===== src/rtl/muldiv_hilo.sv =====
// rtl/muldiv_hilo.sv - iterative 32-cycle multiply/divide unit owning the HI/LO registers
module muldiv_hilo (
  input  logic        clk,
  input  logic        reset,
  input  logic        start,
  input  logic [2:0]  op,
  input  logic [31:0] A,
  input  logic [31:0] B,
  output logic [31:0] hi,
  output logic [31:0] lo,
  output logic        busy,
  output logic        done,
  output logic        div0
);

  localparam logic [2:0] OP_MULT  = 3'b001;
  localparam logic [2:0] OP_MULTU = 3'b010;
  localparam logic [2:0] OP_DIV   = 3'b011;
  localparam logic [2:0] OP_DIVU  = 3'b100;
  localparam logic [2:0] OP_MTHI  = 3'b101;
  localparam logic [2:0] OP_MTLO  = 3'b110;

  // Count value seen on the 31st RUN edge; the 32nd step happens in FINISH.
  localparam logic [4:0] LAST_RUN_COUNT = 5'd30;

  typedef enum logic [1:0] {
    S_IDLE   = 2'b00,
    S_RUN    = 2'b01,
    S_FINISH = 2'b10
  } state_t;

  state_t state;
  state_t state_next;

  logic [4:0]  count;
  logic [31:0] acc_hi;    // partial product high half / running remainder
  logic [31:0] acc_lo;    // multiplier bits being consumed / dividend shifting into quotient
  logic [31:0] opnd_b;    // magnitude of B: addend or divisor
  logic [31:0] a_raw;     // raw A bits, returned in HI on divide by zero
  logic        is_div;
  logic        neg_q;     // negate product (mul) or quotient (div)
  logic        neg_r;     // negate remainder (signed divide with negative dividend)

  logic        idle;
  logic        accept_md;
  logic        accept_mthi;
  logic        accept_mtlo;
  logic        signed_op;
  logic [31:0] mag_a;
  logic [31:0] mag_b;

  logic [32:0] sum;
  logic [32:0] shifted;
  logic        fits;
  logic [31:0] diff;
  logic [31:0] step_hi;
  logic [31:0] step_lo;

  logic [63:0] prod;
  logic [63:0] prod_fix;
  logic [31:0] quo_fix;
  logic [31:0] rem_fix;
  logic        b_zero;
  logic [31:0] fin_hi;
  logic [31:0] fin_lo;

  // Request decode; a request is only honoured while the unit is idle.
  always_comb begin
    idle        = (state == S_IDLE);
    accept_md   = start && idle &&
                  ((op == OP_MULT) || (op == OP_MULTU) || (op == OP_DIV) || (op == OP_DIVU));
    accept_mthi = start && idle && (op == OP_MTHI);
    accept_mtlo = start && idle && (op == OP_MTLO);
    signed_op   = (op == OP_MULT) || (op == OP_DIV);
    mag_a       = (signed_op && A[31]) ? (32'd0 - A) : A;
    mag_b       = (signed_op && B[31]) ? (32'd0 - B) : B;
  end

  // One iteration: shift-add for multiply, restoring subtract for divide.
  always_comb begin
    sum     = {1'b0, acc_hi} + (acc_lo[0] ? {1'b0, opnd_b} : 33'd0);
    shifted = {acc_hi, acc_lo[31]};
    fits    = (shifted >= {1'b0, opnd_b});
    diff    = shifted[31:0] - opnd_b;
    if (is_div) begin
      step_hi = fits ? diff : shifted[31:0];
      step_lo = {acc_lo[30:0], fits};
    end else begin
      step_hi = sum[32:1];
      step_lo = {sum[0], acc_lo[31:1]};
    end
  end

  // Sign fix-up and divide-by-zero override applied to the final step.
  always_comb begin
    prod     = {step_hi, step_lo};
    prod_fix = neg_q ? (64'd0 - prod) : prod;
    quo_fix  = neg_q ? (32'd0 - step_lo) : step_lo;
    rem_fix  = neg_r ? (32'd0 - step_hi) : step_hi;
    b_zero   = (opnd_b == 32'd0);
    if (!is_div) begin
      fin_hi = prod_fix[63:32];
      fin_lo = prod_fix[31:0];
    end else if (b_zero) begin
      fin_hi = a_raw;
      fin_lo = 32'hFFFF_FFFF;
    end else begin
      fin_hi = rem_fix;
      fin_lo = quo_fix;
    end
  end

  // State register.
  always_ff @(posedge clk) begin
    if (reset) begin
      state <= S_IDLE;
    end else begin
      state <= state_next;
    end
  end

  // Next-state logic: IDLE -> RUN (31 steps) -> FINISH (last step + write) -> IDLE.
  always_comb begin
    state_next = state;
    case (state)
      S_IDLE:   if (accept_md) state_next = S_RUN;
      S_RUN:    if (count == LAST_RUN_COUNT) state_next = S_FINISH;
      S_FINISH: state_next = S_IDLE;
      default:  state_next = S_IDLE;
    endcase
  end

  // FSM outputs: busy covers RUN and FINISH, decoded straight from the state flops.
  always_comb begin
    busy = (state == S_RUN) || (state == S_FINISH);
  end

  // Datapath, HI/LO and result pulses.
  always_ff @(posedge clk) begin
    if (reset) begin
      hi     <= 32'd0;
      lo     <= 32'd0;
      done   <= 1'b0;
      div0   <= 1'b0;
      count  <= 5'd0;
      acc_hi <= 32'd0;
      acc_lo <= 32'd0;
      opnd_b <= 32'd0;
      a_raw  <= 32'd0;
      is_div <= 1'b0;
      neg_q  <= 1'b0;
      neg_r  <= 1'b0;
    end else begin
      done <= 1'b0;
      div0 <= 1'b0;
      if (accept_md) begin
        acc_hi <= 32'd0;
        acc_lo <= mag_a;
        opnd_b <= mag_b;
        a_raw  <= A;
        is_div <= (op == OP_DIV) || (op == OP_DIVU);
        neg_q  <= signed_op && (A[31] ^ B[31]);
        neg_r  <= (op == OP_DIV) && A[31];
        count  <= 5'd0;
      end else if (state == S_RUN) begin
        acc_hi <= step_hi;
        acc_lo <= step_lo;
        count  <= count + 5'd1;
      end else if (state == S_FINISH) begin
        hi   <= fin_hi;
        lo   <= fin_lo;
        done <= 1'b1;
        div0 <= is_div && b_zero;
      end else if (accept_mthi) begin
        hi <= A;
      end else if (accept_mtlo) begin
        lo <= A;
      end
    end
  end

endmodule


===== config.mk =====
export PLATFORM = asap7
export DESIGN_NAME = muldiv_hilo
export DESIGN_NICKNAME = d
export VERILOG_FILES = /design/src/rtl/muldiv_hilo.sv
export SDC_FILE = /design/constraint.sdc
export NUM_CORES = 1
export LEC_CHECK = 0
export ABC_AREA = 1
export BUFFER_PORTS_ARGS = -buffer_cell BUFx4_ASAP7_75t_R
export CAP_MARGIN = 20
export CELL_PAD_IN_SITES_DETAIL_PLACEMENT = 1
export CELL_PAD_IN_SITES_GLOBAL_PLACEMENT = 2
export CORE_MARGIN = 0.5
export CORE_UTILIZATION = 43
export CORNER = TC
export CTS_BUF_LIST = BUFx8_ASAP7_75t_R
export DETAILED_ROUTE_END_ITERATION = 12
export PLACE_DENSITY_LB_ADDON = 0.1
export SYNTH_ARGS = -nofsm -noshare
export SYNTH_HDL_FRONTEND = slang
export SYNTH_SLANG_ARGS = --single-unit
export TNS_END_PERCENT = 10

===== constraint.sdc =====
# times in ps, capacitances in fF
create_clock -name clk -period 1230 [get_ports clk]
set_input_delay 184.5 -clock clk [delete_from_list [all_inputs] [get_ports clk]]
set_output_delay 184.5 -clock clk [all_outputs]
set_load 0.5 [all_outputs]

==> results.cfg, run 1 <==
[outcome]
status = finished clean

[global_routing]
maximum_number_of_pins_on_one_net_before_global_route_repair = 95
global_route.usage.m3 = 0.316
globalRoute.busiestLayer = M2
overflow = 0
gr-usage-m4 = 0.0464
global_route.usage.m2 = 0.418
groute.usage.overall = 0.164
grt_pass1_wl_um = 16700
number_of_global_route_vias_before_repair = 25800

[sta]
timing.final.crit_share = 0.640
maxClockFrequency_ghz = 1.27
final_critical_path_setup_slack_ps = 443
worstMarginPinSlew_ps = 259
timing.final.crit_period_ps = 787
slew-limit-headroom = 0.192
finalSetupViolations = 0
maxSlewViolCount = 0
fin_tns_setup_ps = 0
fin_clk_skew_ps = 8.16
grt_setup_unrepaired = no
final_hold_vio_count = 0

[run]
drv_cap = 0

[detailed_routing]
number_of_violations_reported_at_the_end_of_detailed_routing_iteration_0 = 417
route.vias.total = 28800
residual_drc_count = 0
routed_via_density = 8.23
drt-wirelength-per-cell_um = 3.41
final_antenna_net_count = 0
first_pass_iters = 4
drt-total-wl_um = 11900

[floorplan]
placement_rows = 104
io_pins = 137
floorplan.die_area_um2 = 855
initial_core_util = 0.433
core_area_um2 = 792
die_x_um = 29.2
floorplan.die.height_um = 29.2

[pwr]
p_seq_frac = 0.265
clkPwrFrac = 0.215
switchingPower_uw = 406
static_leakage_uw = 0.332
irDropWorstVdd_uv = 904
powerDensity_mw_per_mm2 = 2510
total_power_uw = 905
switching_fraction_of_total_power = 0.448
pwr-share-comb = 0.521
p_int_uw = 499

[yosys]
synth_cells = 3178
synth.distinct_cells = 45
ys_warn_count = 1
yosys.area.top_type = DFFHQNx1_ASAP7_75t_R
post_synth.cell_area_avg_um2 = 0.108
netlist_area_pre_place_um2 = 343
synth_nets = 3250
ys_seq_elements = 204
register_area_share_after_synthesis = 0.174
ys_top_cells_by_area = DFFHQNx1_ASAP7_75t_R (17%), NOR2x1_ASAP7_75t_R (10%), NAND2x1_ASAP7_75t_R (9.8%)
synth_top_flop_cell = DFFHQNx1_ASAP7_75t_R
async_flop_share = 0
synthDominantCellAreaShare = 0.174

[critical_path]
crit_fanout = 27
worst_reg2reg_path_endpoint = hi[31]
r2r_cells = 20
timing_worst_setup_path_type = reg -> reg
end_kind = flip-flop
worstSetupStartpointType = flip-flop
reg2reg_setup_slack_ps = 443
worst_ep_arrival_time_ps = 860
worst-endpoint-required_ps = 1303
r2r_start = acc_lo[0]

[place]
detailed_place_hpwl_um = 9590
gp_congestion = 0.631
postPlaceCellArea_um2 = 353
detailedPlace.worstSlack_ps = 477
buffer_ports.inserted = 136

[clocking]
worst_skew_pair.late_latency_ps = 92
cts.htree.levels = 1
clock_sink_count = 204
clkTransAtPathRegs_ps = 17
cts_hold_buf = 0
tritoncts_clock_tree = built
post-cts-setup-buffers = 0
post_cts_gate_resize_count = 0
numCtsBuffers = 29
cts_root_buffer = BUFx8_ASAP7_75t_R
cts-root-to-sink-buffers = 3

[final_layout]
fillCellCount = 5686
post-route-cell-area_um2 = 361
layout_commonest_cell = INVx1_ASAP7_75t_R
multi_input_comb_area_um2 = 249
finalNetCount = 3284
regArea_um2 = 59.5
area_growth_syn_to_layout_pct = 5.27
final_layout_size_suffix_gt1_frac = 0.232
num_antenna_cells = 0
layout.cells.most_common_list = INVx1_ASAP7_75t_R (451), NOR2x1_ASAP7_75t_R (396), NAND2x1_ASAP7_75t_R (386)

[worst_hold_path]
hold_critical_path_depth = 1
min_path_type = reg -> reg
hold_path_end = a_raw[15]
hp-start = a_raw[15]
-- state kept, by name (all words and copies together) (netlist names) --
register  count
a_raw        32
acc_hi       32
acc_lo       32
hi           32
lo           32
opnd_b       32
count         5
state         2
div0          1
done          1
is_div        1
neg_q         1
neg_r         1
-- through the flow --
stage,hold WS [ps],instances,util
3_3_place_gp,52.1,3441,0.446
5_1_grt,54.7,3495,0.456
2_1_floorplan,50.4,3178,-
3_5_place_dp,52.7,3441,0.446
4_1_cts,52.8,3494,0.455
6_report,52.8,3495,0.456
-- cell type report --
cell class | instances | share of cell area
well taps | 261 | 0.0211
repair buffers | 161 | 0.0458
clock inverters | 15 | 0.00259
flip-flops and latches | 204 | 0.165
clock buffers | 38 | 0.0184
inverters | 462 | 0.0567
multi-input cells | 2354 | 0.690
-- power by group through the flow --
| stage | combinational [uW] | sequential [uW] | clock, uW |
|---|---|---|---|
| 2_1_floorplan | 410 | 233 | 0 |
| 3_3_place_gp | 462 | 245 | 0 |
| 3_5_place_dp | 465 | 245 | 0 |
| 4_1_cts | 466 | 239 | 195 |
| 5_1_grt | 487 | 240 | 202 |
| 6_report | 471 | 240 | 194 |
-- synth_stat cells, types with 13 or more instances --
library cell          count
AND4x1_ASAP7_75t_R       24
XOR2x2_ASAP7_75t_R      130
AO22x1_ASAP7_75t_R       60
AND2x2_ASAP7_75t_R       96
BUFx3_ASAP7_75t_R        19
NOR2x2_ASAP7_75t_R       20
OAI21x1_ASAP7_75t_R     233
INVx1_ASAP7_75t_R       452
BUFx2_ASAP7_75t_R       113
DFFHQNx1_ASAP7_75t_R    204
XNOR2x2_ASAP7_75t_R      35
NAND2x1_ASAP7_75t_R     386
AOI21x1_ASAP7_75t_R     267
OR3x1_ASAP7_75t_R        53
OA21x2_ASAP7_75t_R      161
NOR2x1_ASAP7_75t_R      396
OA211x2_ASAP7_75t_R      42
NOR3x1_ASAP7_75t_R       19
NAND3x1_ASAP7_75t_R      34
AND3x1_ASAP7_75t_R       64
BUFx6f_ASAP7_75t_R       15
AO21x1_ASAP7_75t_R      236
NAND2x2_ASAP7_75t_R      20
OR2x2_ASAP7_75t_R        13
-- logic make-up after synthesis --
group	share of synthesized area
compound gates	0.332
xor+xnor	0.0797
fa+ha+maj	0.00119
buf+inv	0.0996
flops	0.174
simple gates	0.314
-- worst max path at each step --
stage / start / endpoint / depth (start not counted)
after global routing: acc_lo[0] / hi[28] / 22
final: acc_lo[0] / hi[31] / 20
after detailed placement: acc_lo[0] / hi[27] / 22
after CTS: acc_lo[0] / hi[28] / 22
after global placement: acc_lo[0] / hi[27] / 22
after floorplan: A[0] / acc_lo[31] / 17
-- routing by layer --
| metal | up-vias | routed length [um] | share of wire |
|---|---|---|---|
| M7 | - | 0 | 0 |
| M1 | 10400 | - | - |
| M3 | 1664 | 5440 | 0.46 |
| M2 | 16500 | 5060 | 0.42 |
| M6 | 0 | 0 | 0 |
| M5 | 0 | 138 | 0.012 |
| M4 | 153 | 1260 | 0.11 |
-- critical path, cell delays in order, from the launching register on --
cell and delay (ps):
DFFHQNx2_ASAP7_75t_R 93, BUFx3_ASAP7_75t_R 57, INVx1_ASAP7_75t_R 80, NAND2x1_ASAP7_75t_R 25
FAx1_ASAP7_75t_R 66, NAND3x1_ASAP7_75t_R 23, AOI21x1_ASAP7_75t_R 34, AOI21x1_ASAP7_75t_R 25
OAI21x1_ASAP7_75t_R 37, NAND3x1_ASAP7_75t_R 16, AOI21x1_ASAP7_75t_R 16, OAI21x1_ASAP7_75t_R 12
NAND2x1_ASAP7_75t_R 48, NOR2x2_ASAP7_75t_R 26, NAND2x1_ASAP7_75t_R 36, NOR2x1_ASAP7_75t_R 28
NAND2x1_ASAP7_75t_R 27, NAND2x1_ASAP7_75t_R 23, NAND3x1_ASAP7_75t_R 29, AOI21x1_ASAP7_75t_R 16
OAI21x1_ASAP7_75t_R 13
Power figures use the tool's default switching activity.
==> inputs of run 2 (changes only) <==
- CORE_UTILIZATION: 43 -> 40
- clock period: 1230 -> 810 ps (I/O delays scaled with it)
==> results.cfg, run 2 (synthesis gave the netlist of run 1 again) <==
[place]
detailed_place_hpwl_um = 10100
gp_congestion = 0.660
detailedPlace.worstSlack_ps = 103
buffer_ports.inserted = 136

[sta]
maxSlewViolCount = 0
timing.final.crit_share = 0.889
final_hold_vio_count = 0
maxClockFrequency_ghz = 1.39
fin_clk_skew_ps = 6.86
slew-limit-headroom = 0.0653
fin_tns_setup_ps = 0
final_critical_path_setup_slack_ps = 89.6
finalSetupViolations = 0
worstMarginPinSlew_ps = 299
grt_setup_unrepaired = no
timing.final.crit_period_ps = 720

[floorplan]
floorplan.die.height_um = 30.3
floorplan.die_area_um2 = 917
initial_core_util = 0.402
placement_rows = 108
die_x_um = 30.3
core_area_um2 = 852
io_pins = 137

[detailed_routing]
drt-wirelength-per-cell_um = 3.53
route.vias.total = 29200
first_pass_iters = 4
drt-total-wl_um = 12400
final_antenna_net_count = 0
number_of_violations_reported_at_the_end_of_detailed_routing_iteration_0 = 395
residual_drc_count = 0
routed_via_density = 8.29

[final_layout]
area_growth_syn_to_layout_pct = 5.83
num_antenna_cells = 0
layout.cells.most_common_list = INVx1_ASAP7_75t_R (452), NOR2x1_ASAP7_75t_R (396), NAND2x1_ASAP7_75t_R (386)
fillCellCount = 5820
final_layout_size_suffix_gt1_frac = 0.235
layout_commonest_cell = INVx1_ASAP7_75t_R
finalNetCount = 3298

[worst_hold_path]
hp-start = a_raw[15]
min_path_type = reg -> reg
hold_critical_path_depth = 1

[global_routing]
number_of_global_route_vias_before_repair = 25800
maximum_number_of_pins_on_one_net_before_global_route_repair = 97
grt_pass1_wl_um = 17400
overflow = 0
groute.usage.overall = 0.159

[clocking]
post-cts-setup-buffers = 0
cts_hold_buf = 0
cts-root-to-sink-buffers = 3
tritoncts_clock_tree = built
clock_sink_count = 204
worst_skew_pair.late_latency_ps = 91
clkTransAtPathRegs_ps = 17
post_cts_gate_resize_count = 0
cts_root_buffer = BUFx8_ASAP7_75t_R
numCtsBuffers = 30
cts.htree.levels = 1

[critical_path]
crit_fanout = 28
end_kind = flip-flop
worstSetupStartpointType = flip-flop
r2r_cells = 19
crit_start = acc_hi[7]
timing_worst_setup_path_type = reg -> reg
worst-endpoint-required_ps = 885
r2r_start = acc_hi[7]
worst_ep_arrival_time_ps = 796

[outcome]
status = finished clean

[pwr]
powerDensity_mw_per_mm2 = 3840
static_leakage_uw = 0.335
total_power_uw = 1390
irDropWorstVdd_uv = 1470

[run]
drv_cap = 0
==> run 2: changes by cell type in the layout (fill, tap and decap cells not counted) <==
cell / delta
INVx4_ASAP7_75t_R: +3
BUFx3_ASAP7_75t_R: +11
INVx6_ASAP7_75t_R: -1
BUFx24_ASAP7_75t_R: -1
INVx1_ASAP7_75t_R: +1
BUFx8_ASAP7_75t_R: +2
INVx2_ASAP7_75t_R: -1
INVx3_ASAP7_75t_R: -2
CKINVDCx5p33_ASAP7_75t_R: +1
BUFx6f_ASAP7_75t_R: +3
==> run 2: layout make-up <==
| class | count | area [um^2] | area share |
|---|---|---|---|
| Timing Repair Buffer | 174 | 17.5 | 0.0482 |
| Inverter | 462 | 20.5 | 0.0564 |
| Clock buffer | 40 | 7.00 | 0.0193 |
| Sequential cell | 204 | 59.5 | 0.164 |
| Multi-Input combinational cell | 2354 | 249 | 0.687 |
| Tap cell | 271 | 7.90 | 0.0218 |
| Clock inverter | 16 | 1.24 | 0.00342 |
==> run 2: power by group <==
group / internal [uW] / switching, uW
Clock: 172 / 135
Sequential: 330 / 30.8
Combinational: 267 / 457
Total: 769 / 623
==> run 2: worst paths after layout <==
kind | to | slack, ps
worst max-delay path | hi[17] | 90
worst max register to register | hi[17] | 90
worst min-delay path | a_raw[15] | 52
worst min register to register | a_raw[15] | 52
==> run 2: through the flow <==
step / utilization / instance area [um^2] / hold slack (ps) / cells
floorplan: - / 343 / 50.4 / 3178
global placement: 0.416 / 355 / 52.1 / 3465
detailed placement: 0.416 / 355 / 52.5 / 3465
CTS: 0.426 / 363 / 49.6 / 3521
global route: 0.426 / 363 / 51.8 / 3521
finish: 0.426 / 363 / 52.4 / 3521
==> run 2: metal layers <==
layer,vias to the layer above,wire length (um),GRT usage
M1,10500,-,-
M7,-,0,0
M6,0,1,0
M2,16800,5440,0.414
M3,1781,5460,0.293
M5,2,181,0.0168
M4,171,1350,0.0489
==> run 2: worst max-delay path, stage by stage (launching register included) <==
cell and delay, ps:
DFFHQNx1_ASAP7_75t_R 77, INVx1_ASAP7_75t_R 50, NAND2x1_ASAP7_75t_R 38, OAI21x1_ASAP7_75t_R 26, AOI21x1_ASAP7_75t_R 38, INVx1_ASAP7_75t_R 18
OAI21x1_ASAP7_75t_R 21, AOI21x1_ASAP7_75t_R 24, NOR2x2_ASAP7_75t_R 83, AOI21x1_ASAP7_75t_R 29, AOI21x1_ASAP7_75t_R 56, NAND2x1_ASAP7_75t_R 25
NAND2x1_ASAP7_75t_R 25, NAND2x1_ASAP7_75t_R 29, NOR2x1_ASAP7_75t_R 34, NAND2x1_ASAP7_75t_R 27, OR3x1_ASAP7_75t_R 36, AOI21x1_ASAP7_75t_R 20
OAI21x1_ASAP7_75t_R 17, NAND2x1_ASAP7_75t_R 17
==> inputs of run 3 (changes only) <==
- ABC_AREA: 1 -> unset
- CORE_UTILIZATION: 40 -> 41
==> results.cfg, run 3 <==
[outcome]
status = finished clean

[clocking]
clock_sink_count = 204
post_cts_gate_resize_count = 0
post-cts-setup-buffers = 0
cts_root_buffer = BUFx8_ASAP7_75t_R
cts.htree.levels = 1
clkTransAtPathRegs_ps = 15
numCtsBuffers = 29
cts-root-to-sink-buffers = 3
tritoncts_clock_tree = built
worst_skew_pair.late_latency_ps = 90
cts_hold_buf = 0

[critical_path]
worst-endpoint-required_ps = 891
worst_ep_arrival_time_ps = 825
path_cells = INVx1, OA211x2, AOI221x1, AO21x1, NAND3x1, AO31x2, BUFx3, AO33x2, OR3x1, AND3x1, AND4x1, AND5x1, OA21x2, XNOR2x2, AO222x2
reg2reg_setup_slack_ps = 67
critPathMaxStageDelay_ps = 77
r2r_cells = 15
r2r_start = opnd_b[2]
crit_path_top_delay_cell = DFFHQNx1_ASAP7_75t_R
crit_start = opnd_b[2]
timing_worst_setup_path_type = reg -> reg
crit_fanout = 16
worst_reg2reg_path_endpoint = hi[31]
worstSetupStartpointType = flip-flop
end_kind = flip-flop

[yosys]
post_synth.cell_area_avg_um2 = 0.118
register_area_share_after_synthesis = 0.185
synth_cells = 2733
async_flop_share = 0
yosys.area.top_type = DFFHQNx1_ASAP7_75t_R
most_common_library_cells_after_synthesis = AO21x1_ASAP7_75t_R (278), BUFx2_ASAP7_75t_R (232), AND2x2_ASAP7_75t_R (220)
synthDominantCellAreaShare = 0.185
ys_top_cells_by_area = DFFHQNx1_ASAP7_75t_R (18%), XNOR2x2_ASAP7_75t_R (8.2%), AO21x1_ASAP7_75t_R (7.6%)
synth_top_flop_cell = DFFHQNx1_ASAP7_75t_R
netlist_area_pre_place_um2 = 322
synth_nets = 2805
synth_most_common_cell = AO21x1_ASAP7_75t_R
ys_seq_elements = 204
synth.distinct_cells = 41
ys_warn_count = 1

[pwr]
clkPwrFrac = 0.225
p_int_uw = 780
pwr-share-comb = 0.493
static_leakage_uw = 0.321
powerDensity_mw_per_mm2 = 3760
irDropWorstVdd_uv = 1490
switchingPower_uw = 498
total_power_uw = 1280
p_seq_frac = 0.282
switching_fraction_of_total_power = 0.390

[detailed_routing]
m3WireLength_um = 5670
number_of_violations_reported_at_the_end_of_detailed_routing_iteration_0 = 573
routed_length_on_m2_um = 4230
routed-wl-m4_um = 900
residual_drc_count = 0
first_pass_iters = 4
drt-wirelength-per-cell_um = 3.67
final_antenna_net_count = 0
drt-total-wl_um = 11100
route.vias.total = 27200
routed_via_density = 9.00

[final_layout]
num_antenna_cells = 0
layout_commonest_cell = AO21x1_ASAP7_75t_R
finalNetCount = 2810
layout.cells.most_common_list = AO21x1_ASAP7_75t_R (278), AND2x2_ASAP7_75t_R (220), INVx1_ASAP7_75t_R (208)
final_layout_size_suffix_gt1_frac = 0.406
fillCellCount = 5104
post-route-cell-area_um2 = 340
area_growth_syn_to_layout_pct = 5.72

[sta]
timing.final.crit_share = 0.918
final_hold_vio_count = 0
final_critical_path_setup_slack_ps = 66.6
finalSetupViolations = 0
maxClockFrequency_ghz = 1.35
maxSlewViolCount = 0
grt_setup_unrepaired = no
slew-limit-headroom = 0.158
fin_clk_skew_ps = 6.41
hold_slack_ps = 59.2
worstMarginPinSlew_ps = 269
fin_tns_setup_ps = 0
timing.final.crit_period_ps = 743

[floorplan]
placement_rows = 103
floorplan.die_area_um2 = 842
floorplan.die.height_um = 29.0
die_x_um = 29.0
core_area_um2 = 778
io_pins = 137
initial_core_util = 0.414

[global_routing]
grt_pass1_wl_um = 15600
globalRoute.busiestLayer = M2
overflow = 0
global_route.usage.m3 = 0.341
global_route.usage.m2 = 0.348
groute.usage.overall = 0.154
number_of_global_route_vias_before_repair = 24300
gr-usage-m4 = 0.0245
maximum_number_of_pins_on_one_net_before_global_route_repair = 68

[place]
detailedPlace.worstSlack_ps = 32.9
postPlaceCellArea_um2 = 333
detailed_place_hpwl_um = 8480
gp_congestion = 0.594
buffer_ports.inserted = 136

[worst_hold_path]
hold_critical_path_depth = 1
hp-start = a_raw[6]
min_path_type = reg -> reg
hold_path_end = a_raw[6]

[run]
drv_cap = 0
-- run 3: worst max-delay path by stage --
stage                     cells after the start          to  slack (ps)
after floorplan                              22      hi[31]          13
after global placement                       15  opnd_b[30]          36
after detailed placement                     15  opnd_b[30]          33
after CTS                                    15      hi[31]          79
after global routing                         15      hi[31]          52
final                                        15      hi[31]          67
-- run 3: final cells by class --
cell class | instances | area (um^2) | share of cell area
repair buffers | 208 | 20.5 | 0.0602
inverters | 200 | 8.79 | 0.0258
flip-flops and latches | 204 | 59.6 | 0.175
multi-input cells | 2095 | 236 | 0.695
well taps | 258 | 7.52 | 0.0221
clock inverters | 17 | 0.919 | 0.00270
clock buffers | 37 | 6.47 | 0.0190
-- run 3: layer usage --
metal / vias up / share of wire
M4: 173 / 0.081
M6: 0 / 0
M7: - / 0
M5: 0 / 0.024
M1: 9845 / -
M3: 1555 / 0.51
M2: 15600 / 0.38
-- run 3: worst max-delay path, delay by kind of cell, from the launching register on --
family	cells	cell delay, ps
AOI/OAI and AO/OA	7	286
xor gates and xnor gates	1	35
buffers and inverters	2	90
DFF	1	77
and+or+nand+nor	5	238
-- run 3: cell families (layout without fill, tap and decap cells) --
family	count (synthesis)	count (layout)	share of synthesized area
compound gates	915	915	0.346
xor+xnor	234	234	0.117
fa+ha+maj	28	28	0.0119
buf+inv	434	462	0.0803
flops	204	204	0.185
simple gates	918	918	0.260
-- run 3: power by group through the flow --
stage / Combinational (uW) / Sequential (uW) / Clock (uW)
after floorplan: 535 / 352 / 0
after global placement: 619 / 370 / 0
after detailed placement: 624 / 370 / 0
after CTS: 625 / 361 / 289
after global routing: 652 / 362 / 301
final: 630 / 361 / 287
-- run 3: through the flow --
stage | util | std cells
after global routing | 0.437 | 3019
after CTS | 0.437 | 3019
after floorplan | - | 2733
after global placement | 0.428 | 2965
final | 0.437 | 3019
after detailed placement | 0.428 | 2965
